File: config.mk
export PLATFORM = ihp-sg13g2
export DESIGN_NAME = dmem_responder
export DESIGN_NICKNAME = d
export VERILOG_FILES = /design/src/rtl/dmem_responder_pkg.sv /design/src/rtl/dmem_responder_array.sv /design/src/rtl/dmem_responder.sv
export SDC_FILE = /design/constraint.sdc
export NUM_CORES = 2
export LEC_CHECK = 0
export BUFFER_PORTS_ARGS = -buffer_cell sg13g2_buf_4
export CAP_MARGIN = 20
export CORE_MARGIN = 18
export CORE_UTILIZATION = 30
export CTS_CLUSTER_DIAMETER = 40
export DETAILED_ROUTE_END_ITERATION = 12
export REMOVE_ABC_BUFFERS = 1
export SETUP_SLACK_MARGIN = 0.2
export SLEW_MARGIN = 20
export SYNTH_ARGS = -nofsm -noshare
export SYNTH_HDL_FRONTEND = slang
export SYNTH_HIERARCHICAL = 1
export SYNTH_SLANG_ARGS = --single-unit
File: constraint.sdc
create_clock -name clock -period 4.3 [get_ports clock]
set_input_delay 0.215 -clock clock [delete_from_list [all_inputs] [get_ports clock]]
set_output_delay 0.215 -clock clock [all_outputs]
set_load 0.03 [all_outputs]
File: src/rtl/dmem_responder_pkg.sv
// Shared definitions for the wait-state data memory responder.
package dmem_responder_pkg;

  localparam int DEPTH_LOG2_DEF = 6;
  localparam int WAIT_DEF       = 2;

  typedef enum logic [1:0] {
    ST_IDLE = 2'b00,
    ST_WAIT = 2'b01,
    ST_RESP = 2'b10
  } state_t;

endpackage

File: src/rtl/dmem_responder_array.sv
// Word storage for the responder: synchronous write, asynchronous read, no reset.
module dmem_array
  import dmem_responder_pkg::*;
#(
  parameter int DEPTH_LOG2 = DEPTH_LOG2_DEF
) (
  input  logic                  clock,
  input  logic                  we,
  input  logic [DEPTH_LOG2-1:0] waddr,
  input  logic [31:0]           wdata,
  input  logic [DEPTH_LOG2-1:0] raddr,
  output logic [31:0]           rdata
);

  logic [31:0] mem [2**DEPTH_LOG2];

  // write port; contents intentionally survive reset
  always_ff @(posedge clock) begin
    if (we) mem[waddr] <= wdata;
  end

  assign rdata = mem[raddr];

endmodule

File: src/rtl/dmem_responder.sv
// Single-port data memory responder with a fixed number of wait cycles per access.
//
// state   | meaning
// --------+-----------------------------------------------------------
// ST_IDLE | ready; samples req, misaligned requests skip to ST_RESP
// ST_WAIT | counting down wait cycles; access happens when cnt hits 0
// ST_RESP | one-cycle ack (err set for misaligned requests)
module dmem_responder
  import dmem_responder_pkg::*;
#(
  parameter int DEPTH_LOG2 = DEPTH_LOG2_DEF,
  parameter int WAIT       = WAIT_DEF
) (
  input  logic        clock,
  input  logic        reset_0,
  input  logic        req,
  input  logic        wmem,
  input  logic [31:0] addr,
  input  logic [31:0] wdata,
  output logic [31:0] rdata,
  output logic        ack,
  output logic        busy,
  output logic        err
);

  localparam logic [3:0] WAIT_LOAD = 4'(WAIT);

  state_t                  state;
  logic [3:0]              cnt;
  logic [DEPTH_LOG2-1:0]   word_q;
  logic [31:0]             wdata_q;
  logic                    wmem_q;
  logic                    mem_we;
  logic [31:0]             mem_rdata;
  logic                    aligned;
  logic                    unused_addr;

  assign aligned     = (addr[1:0] == 2'b00);
  // upper address bits alias onto the same words
  assign unused_addr = ^addr[31:DEPTH_LOG2+2];

  // write strobe is gated by reset so a reset on the access edge aborts the write
  assign mem_we = reset_0 && (state == ST_WAIT) && (cnt == 4'd0) && wmem_q;

  dmem_array #(
    .DEPTH_LOG2(DEPTH_LOG2)
  ) u_array (
    .clock (clock),
    .we    (mem_we),
    .waddr (word_q),
    .wdata (wdata_q),
    .raddr (word_q),
    .rdata (mem_rdata)
  );

  // request FSM, wait counter, request latch and registered outputs
  always_ff @(posedge clock) begin
    if (!reset_0) begin
      state   <= ST_IDLE;
      cnt     <= 4'd0;
      ack     <= 1'b0;
      err     <= 1'b0;
      busy    <= 1'b0;
      rdata   <= 32'h0;
      word_q  <= '0;
      wdata_q <= 32'h0;
      wmem_q  <= 1'b0;
    end else begin
      case (state)
        ST_IDLE: begin
          ack <= 1'b0;
          err <= 1'b0;
          if (req) begin
            busy <= 1'b1;
            if (aligned) begin
              word_q  <= addr[DEPTH_LOG2+1:2];
              wdata_q <= wdata;
              wmem_q  <= wmem;
              cnt     <= WAIT_LOAD;
              state   <= ST_WAIT;
            end else begin
              ack   <= 1'b1;
              err   <= 1'b1;
              state <= ST_RESP;
            end
          end
        end
        ST_WAIT: begin
          if (cnt != 4'd0) begin
            cnt <= cnt - 4'd1;
          end else begin
            if (!wmem_q) rdata <= mem_rdata;
            ack   <= 1'b1;
            state <= ST_RESP;
          end
        end
        ST_RESP: begin
          ack   <= 1'b0;
          err   <= 1'b0;
          busy  <= 1'b0;
          state <= ST_IDLE;
        end
        default: begin
          ack   <= 1'b0;
          err   <= 1'b0;
          busy  <= 1'b0;
          state <= ST_IDLE;
        end
      endcase
    end
  end

endmodule

File: ihp-sg13g2_excerpts/config.mk
# Excerpt of ihp-sg13g2/config.mk
# A value set with ?= is a default, which the design's own settings replace.
export DONT_USE_CELLS += \
sg13g2_lgcp_1 \
sg13g2_sighold \
sg13g2_slgcp_1 \
sg13g2_dfrbp_2
export MIN_ROUTING_LAYER    ?= Metal2
export MAX_ROUTING_LAYER    ?= Metal5
File: ihp-sg13g2_excerpts/tech.lef
# Excerpt of ihp-sg13g2/lef/sg13g2_tech.lef
LAYER Metal2
  TYPE ROUTING ;
  DIRECTION VERTICAL ;
  PITCH 0.48 ;
  WIDTH 0.20 ;
END Metal2
LAYER Metal3
  TYPE ROUTING ;
  DIRECTION HORIZONTAL ;
  PITCH 0.42 ;
  WIDTH 0.20 ;
END Metal3
LAYER Metal4
  TYPE ROUTING ;
  DIRECTION VERTICAL ;
  PITCH 0.48 ;
  WIDTH 0.20 ;
END Metal4
LAYER Metal5
  TYPE ROUTING ;
  DIRECTION HORIZONTAL ;
  PITCH 0.42 ;
  WIDTH 0.20 ;
END Metal5
# Excerpt of ihp-sg13g2/lef/sg13g2_stdcell.lef
SITE CoreSite
  CLASS CORE ;
  SIZE 0.48 BY 3.78 ;
END CoreSite
File: ihp-sg13g2_excerpts/setRC.tcl
# Excerpt of ihp-sg13g2/setRC.tcl
# Resistance in kohm and capacitance in pF, per um of wire. Final timing uses extracted values instead.
set_layer_rc -layer Metal2 -resistance 2.53519E-03 -capacitance 1.69121E-04
set_layer_rc -layer Metal3 -resistance 1.54329E-03 -capacitance 1.82832E-04
set_layer_rc -layer Metal4 -resistance 6.31424E-04 -capacitance 1.66454E-04
set_layer_rc -layer Metal5 -resistance 6.84051E-04 -capacitance 8.57431E-05
set_wire_rc -signal -resistance 2.07259E-03 -capacitance 1.73072E-04
set_wire_rc -clock -resistance 2.48603E-03 -capacitance 1.44812E-04
File: ihp-sg13g2_excerpts/cells.lib
/* Excerpt of the cell library that the flow read, with its values unchanged. Cells: for some kinds
   of gate, the type with the most instances after synthesis. Some cells of the worst setup path
   after layout are included. Delay tables are given for some arcs of that path, cut to the rows and
   columns near its slews and loads. Where several tables fit an arc's edges, the slowest sets its
   delay; tables that set no delay on this path are left out. Everything else is left out. */
/* ihp-sg13g2/lib/sg13g2_stdcell_typ_1p20V_25C.lib */
library (sg13g2_stdcell_typ_1p20V_25C) {
  delay_model : table_lookup;
  capacitive_load_unit (1,pf);
  leakage_power_unit : "1pW";
  time_unit : "1ns";
  voltage_unit : "1V";
  nom_temperature : 25;
  nom_voltage : 1.2;
  operating_conditions (sg13g2_stdcell_typ_1p20V_25C) {
    process : 1;
    temperature : 25;
    voltage : 1.2;
  }
  lu_table_template (TIMING_DELAY_7x7ds1) {
    variable_1 : input_net_transition;
    variable_2 : total_output_net_capacitance;
  }
  cell (sg13g2_buf_4) {
    area : 14.5152;
    pin (X) {
      direction : "output";
      function : "A";
      timing () {
        related_pin : "A";
        timing_sense : positive_unate;
        timing_type : combinational;
        cell_rise (TIMING_DELAY_7x7ds1) {
          index_1 ("0.6408, 1.263, 2.5074");
          index_2 ("0.0936, 0.156");
          values ( \
            "0.343617, 0.387176", \
            "0.452729, 0.497676", \
            "0.609273, 0.659483" \
          );
        }
      }
    }
    pin (A) {
      direction : "input";
      capacitance : 0.00370215;
    }
  }
  cell (sg13g2_buf_8) {
    area : 23.5872;
    cell_leakage_power : 692.69;
    pin (X) {
      direction : "output";
      function : "A";
    }
    pin (A) {
      direction : "input";
      capacitance : 0.00856578;
    }
  }
  cell (sg13g2_dfrbpq_1) {
    area : 48.9888;
    cell_leakage_power : 510.516;
    pin (Q) {
      direction : "output";
      function : "IQ";
      timing () {
        related_pin : "CLK";
        timing_sense : non_unate;
        timing_type : rising_edge;
        cell_fall (TIMING_DELAY_7x7ds1) {
          index_1 ("0.0186, 0.0966");
          index_2 ("0.001, 0.0234, 0.039");
          values ( \
            "0.154285, 0.209118, 0.243731", \
            "0.191894, 0.246853, 0.281603" \
          );
        }
      }
    }
    pin (CLK) {
      direction : "input";
      capacitance : 0.00276968;
    }
    pin (D) {
      direction : "input";
      capacitance : 0.00141962;
    }
    pin (RESET_B) {
      direction : "input";
      capacitance : 0.00508666;
    }
    ff (IQ,IQN) {
      clear : "RESET_B'";
      clocked_on : "CLK";
      next_state : "D";
    }
  }
  cell (sg13g2_mux2_1) {
    area : 18.144;
    cell_leakage_power : 246.339;
    pin (X) {
      direction : "output";
      function : "(!S*A0)+(S*A1)";
      timing () {
        related_pin : "S";
        timing_sense : negative_unate;
        timing_type : combinational;
        when : "(A0 * !A1)";
        cell_fall (TIMING_DELAY_7x7ds1) {
          index_1 ("0.0966, 0.174");
          index_2 ("0.001, 0.0234");
          values ( \
            "0.171992, 0.237997", \
            "0.193266, 0.259153" \
          );
        }
      }
    }
    pin (A0) {
      direction : "input";
      capacitance : 0.00278055;
    }
    pin (A1) {
      direction : "input";
      capacitance : 0.00288461;
    }
    pin (S) {
      direction : "input";
      capacitance : 0.00505031;
    }
  }
  cell (sg13g2_nand2_1) {
    area : 7.2576;
    cell_leakage_power : 81.2456;
    pin (Y) {
      direction : "output";
      function : "!(A*B)";
    }
    pin (A) {
      direction : "input";
      capacitance : 0.00288593;
    }
    pin (B) {
      direction : "input";
      capacitance : 0.00297812;
    }
  }
  cell (sg13g2_nand3_1) {
    area : 9.072;
    pin (Y) {
      direction : "output";
      function : "!(A*B*C)";
      timing () {
        related_pin : "A";
        timing_sense : negative_unate;
        timing_type : combinational;
        cell_fall (TIMING_DELAY_7x7ds1) {
          index_1 ("0.6408, 1.263, 2.5074");
          index_2 ("0.039, 0.0648, 0.108, 0.18");
          values ( \
            "0.527262, 0.708536, 0.98259, 1.41476", \
            "0.692326, 0.915855, 1.23504, 1.70455", \
            "0.926169, 1.21319, 1.61689, 2.17871" \
          );
        }
      }
    }
    pin (A) {
      direction : "input";
      capacitance : 0.00287977;
    }
    pin (B) {
      direction : "input";
      capacitance : 0.00300949;
    }
    pin (C) {
      direction : "input";
      capacitance : 0.00297917;
    }
  }
  cell (sg13g2_nor3_1) {
    area : 9.072;
    pin (Y) {
      direction : "output";
      function : "!(A+B+C)";
      timing () {
        related_pin : "C";
        timing_sense : negative_unate;
        timing_type : combinational;
        cell_rise (TIMING_DELAY_7x7ds1) {
          index_1 ("0.0966, 0.174");
          index_2 ("0.0234, 0.039, 0.0648");
          values ( \
            "0.28532, 0.42247, 0.648649", \
            "0.315647, 0.452484, 0.678887" \
          );
        }
      }
    }
    pin (A) {
      direction : "input";
      capacitance : 0.00301098;
    }
    pin (B) {
      direction : "input";
      capacitance : 0.00302226;
    }
    pin (C) {
      direction : "input";
      capacitance : 0.00289876;
    }
  }
  cell (sg13g2_nor4_2) {
    area : 21.7728;
    pin (Y) {
      direction : "output";
      function : "!(A+B+C+D)";
      timing () {
        related_pin : "A";
        timing_sense : negative_unate;
        timing_type : combinational;
        cell_rise (TIMING_DELAY_7x7ds1) {
          index_1 ("0.0186, 0.0966, 0.174");
          index_2 ("0.001, 0.0468");
          values ( \
            "0.111204, 0.386114", \
            "0.13666, 0.41212", \
            "0.153314, 0.431654" \
          );
        }
      }
    }
    pin (A) {
      direction : "input";
      capacitance : 0.00575888;
    }
    pin (B) {
      direction : "input";
      capacitance : 0.00571716;
    }
    pin (C) {
      direction : "input";
      capacitance : 0.00567206;
    }
    pin (D) {
      direction : "input";
      capacitance : 0.00553397;
    }
  }
}
* Cells and area after synthesis, for the excerpt's cell types
** Cells by type
- mux2_1 :: count 2227, total area 40406.7 µm²
- dfrbpq_1 :: count 2128, total area 104248.2 µm²
- buf_8 :: count 271, total area 6392.1 µm²
- buf_4 :: count 137, total area 1988.6 µm²
- nand2_1 :: count 118, total area 856.4 µm²
- nand3_1 :: count 42, total area 381.0 µm²
- nor3_1 :: count 30, total area 272.2 µm²
- nor4_2 :: count 1, total area 21.8 µm²
- other types (25) :: count 1333, total area 28465.3 µm²
- total :: count 6287, total area 183032.2 µm²

* Slew, load and delay along the final worst setup path
Loads are pin plus wire capacitance. Wire resistance can move a delay away from a plain table lookup.
** Launch
- Path type :: flip-flop to flip-flop
- Clock arrival at the launching flip-flop :: 0.4678 ns
** Arc by arc
- dfrbpq_1 :: arc CLK -> Q, edge in and out rise -> fall, input wire delay 0.0000 ns, input transition 0.0229 ns, fanout 6, load capacitance 0.0302 pF, arc delay 0.2261 ns
- nor4_2 :: arc A -> Y, edge in and out fall -> rise, input wire delay 0.0003 ns, input transition 0.0981 ns, fanout 4, load capacitance 0.0170 pF, arc delay 0.2332 ns
- nand2_1 :: arc B -> Y, edge in and out rise -> fall, input wire delay 0.0002 ns, input transition 0.1969 ns, fanout 3, load capacitance 0.0146 pF, arc delay 0.1538 ns
- nor3_1 :: arc C -> Y, edge in and out fall -> rise, input wire delay 0.0002 ns, input transition 0.1135 ns, fanout 5, load capacitance 0.0635 pF, arc delay 0.6408 ns
- nand3_1 :: arc A -> Y, edge in and out rise -> fall, input wire delay 0.0053 ns, input transition 0.8084 ns, fanout 8, load capacitance 0.0693 pF, arc delay 0.7927 ns
- nor2_1 :: arc A -> Y, edge in and out fall -> rise, input wire delay 0.0030 ns, input transition 0.6796 ns, fanout 6, load capacitance 0.0892 pF, arc delay 0.7926 ns
- buf_4 :: arc A -> X, edge in and out rise -> rise, input wire delay 0.0016 ns, input transition 0.7761 ns, fanout 7, load capacitance 0.0970 pF, arc delay 0.3648 ns
- buf_2 :: arc A -> X, edge in and out rise -> rise, input wire delay 0.0109 ns, input transition 0.1249 ns, fanout 7, load capacitance 0.0778 pF, arc delay 0.2163 ns
- mux2_1 :: arc S -> X, edge in and out rise -> fall, input wire delay 0.0020 ns, input transition 0.1645 ns, fanout 1, load capacitance 0.0054 pF, arc delay 0.2035 ns
** At the end point
- Data arrival time :: 4.1154 ns
- Data required time :: 4.6412 ns
- Slack :: 0.5259 ns

==> flow_metrics.tcl <==
set metrics [dict create \
    register_area_sq_um 104000 \
    cts_htree_levels 6 \
    outcome "finished with violations" \
    core_area_sq_um 608000 \
    finish.utilization_pct 37.0 \
    grt_usage_pct 7.61 \
    firstDrtPassIters 5 \
    regToRegSetupSlack_ns 0.53 \
    drive_gt1_share_pct 10.8 \
    fp-row-count 206 \
    fin_skew_ns 0.0163 \
    ys_warn_count 4 \
    gp_congestion 0.465 \
    vias 58400 \
    worstPathArrival_ns 4.12 \
    critPathSlowestCell "nand3_1" \
    leakage_nw 25700 \
    path_cells "nor4_2 -> nand2_1 -> nor3_1 -> nand3_1 -> nor2_1 -> buf_4 -> buf_2 -> mux2_1" \
    wl_metal3_um 189000 \
    rsz0062_at_grt "false" \
    crit_buf_inv 2 \
    io_pins 103 \
    post-cts-setup-buffer-count 0 \
    grt_overflow 0 \
    worstMarginPinSlew_ns 0.992 \
    die_w_um 817 \
    syn2layout_area_growth_pct 22.8 \
    pwr_density_cell_nw_per_um2 250 \
    routed.top_layer "Metal5" \
    start_util_pct 30.1 \
    hpwl_um 303000 \
    viasPerCell 6.07 \
    cp.required_ns 4.64 \
    worstSetupStartpointType "register" \
    max_stage_delay_ns 0.79 \
    die_area_sq_um 668000 \
    multi_input_area_sq_um 67100 \
    portBuffers 78 \
    synth-seq-cells 2128 \
    cts.clk_slew.worst_paths_ns 0.02 \
    num-fill-cells 35500 \
    ys_types 33 \
    grt_max_degree 17 \
    syn_avg_cell_area_sq_um 29.1 \
    clock-root-buffer "buf_16" \
    synth_comb_area_leader "multiplexers" \
    dp_slack_ns 0.287 \
    drt-total-wl_um 408000 \
    drv_slew 0 \
    fin_ws_ns 0.526 \
    drcViolationCount 0 \
    hold_path_class "register to register" \
    metal2Wirelength_um 210000 \
    max_slew_margin_pct 60.4 \
    vdd_drop_max_uv 5400 \
    die_h_um 817 \
    synthSimpleGateAreaFrac_pct 2.06 \
    synth-xor-area-share_pct 0 \
    clock_latency_ns 0.47 \
    violations "max-fanout violations" \
    final_antenna_net_count 0 \
    finalCritPeriodShare_pct 87.8 \
    drtIter0Drc 2878 \
    synthMuxAreaShare_pct 33.7 \
    synthCells 6287 \
    synth_seq_area_share_pct 57.0 \
    num_tap_cells 0 \
    wl_metal4_um 7160 \
    cts_inserted_buffers 486 \
    synth_area_sq_um 183000 \
    criticalPathCategory "register to register" \
    cp_max_fo 8 \
    hold_viol_final 0 \
    cts_tree "done" \
    nNetsFinal 9331 \
    grt_pass1_wl_um 576000 \
    post-route-min-period_ns 3.77 \
    antenna_found_initial 6 \
    cts.sinks 2128 \
    setup_violations 0 \
    cp_top_family "simple AND/OR/NAND/NOR gates" \
    grt_pass1_vias 64400 \
    endpoint_kind "register" \
    clk_path_buf_depth 4 \
    fin_setup_tns_ns 0 \
    wl_per_cell_um 42.3 \
    maxCapViolCount 0 \
    synth_compound_area_share_pct 0.904 \
    max_freq_ghz 0.265 \
    drv_fanout 3 \
]
-- per-layer routing --
metal   up-vias  GRT usage (%)
Metal2    27900           17.5
Metal1    29600              -
Metal4       45          0.187
Metal3      800           13.1
Metal5        -         0.0415
-- power breakdown --
part | switching, W | internal, W
logic | 0.000668 | 0.000502
registers | 0.0000308 | 0.0269
clock network | 0.00807 | 0.0201
-- cells in the mapped netlist, drive strengths merged --
library cell / number / area [sq um]
a21o: 4 / 50.8
and3: 1 / 12.7
a21oi: 69 / 626
a22oi: 23 / 250
tiehi: 2 / 14.5
nand3: 42 / 381
mux4: 558 / 21300
or4: 1 / 14.5
mux2: 2227 / 40400
o21ai: 37 / 336
inv: 19 / 116
buf: 741 / 11600
nand4: 6 / 65.3
nor2: 106 / 784
dfrbpq: 2128 / 104000
and2: 50 / 454
nor2b: 11 / 111
nor3: 30 / 272
nand2b: 69 / 626
or2: 12 / 109
nand2: 118 / 856
a221oi: 27 / 392
nor4: 4 / 54.4
nand3b: 2 / 25.4
-- layout make-up --
type | count | area share [%]
inverters | 19 | 0.0516
diodes | 5 | 0.0121
clock buffers | 632 | 11.9
multi-input cells | 3397 | 29.8
flip-flops and latches | 2128 | 46.4
clock inverters | 213 | 0.705
repair buffers | 1103 | 4.24
tie cells | 2128 | 6.87
-- flip-flops by register name (all words and copies together) (netlist names) --
| name | count |
|---|---|
| u_array/mem | 2048 |
| busy | 1 |
| err | 1 |
| ack | 1 |
| state | 2 |
| cnt | 4 |
| wmem_q | 1 |
| rdata | 32 |
| wdata_q | 32 |
| word_q | 6 |
-- worst min-delay path, stage by stage, from the launching register on --
cell and delay, ns:
dfrbpq_1 0.19, inv_1 0.04, nor3_1 0.03
-- per-stage QoR --
stage / area, sq um / power, W / hold slack [ns] / instances
global placement: 196000 / 0.0282 / 0.301 / 8730
detailed placement: 196000 / 0.0282 / 0.298 / 8730
finish: 225000 / 0.0563 / 0.303 / 9625
CTS: 225000 / 0.0562 / 0.188 / 9620
floorplan: 187000 / 0.0288 / 0.273 / 7672
global route: 225000 / 0.0572 / 0.177 / 9620
-- cells in the final DEF, fill, tap and decap left out, types with 37 or more instances in the layout --
cell           Yosys  layout
inv_4              2      54
inv_2              1      80
tiehi              2    2128
inv_1             16      98
nor2_1           102     101
a21oi_1           69      69
o21ai_1           37      37
dfrbpq_1        2128    2128
nand2_1          118     118
mux2_1          2227    2227
dlygate4sd3_1      0      45
and2_1            50      50
buf_16            18     546
buf_8            271      88
buf_2             46     151
buf_4            137     111
nand2b_1          69      69
buf_1            269     794
nand3_1           42      42
mux4_1           558     558
-- worst paths after layout --
kind / start / end / cells after the start
min reg2reg: cnt[3] / cnt[3] / 2
max reg2reg: cnt[0] / u_array/mem[25][25] / 8
min: cnt[3] / cnt[3] / 2
max: cnt[0] / u_array/mem[25][25] / 8
-- kinds of logic after synthesis --
group,Yosys count
mux,2785
flops,2128
buf+inv,760
simple gates,452
compound gates,160
other cells,2
-- repair_timing --
action / in CTS / in global routing
endpoints found under the setup margin: 0 / 20
hold buffers: 45 / 0
gates resized for setup: 0 / 1
hold endpoints to repair: 45 / 0
Power figures use the tool's default switching activity.
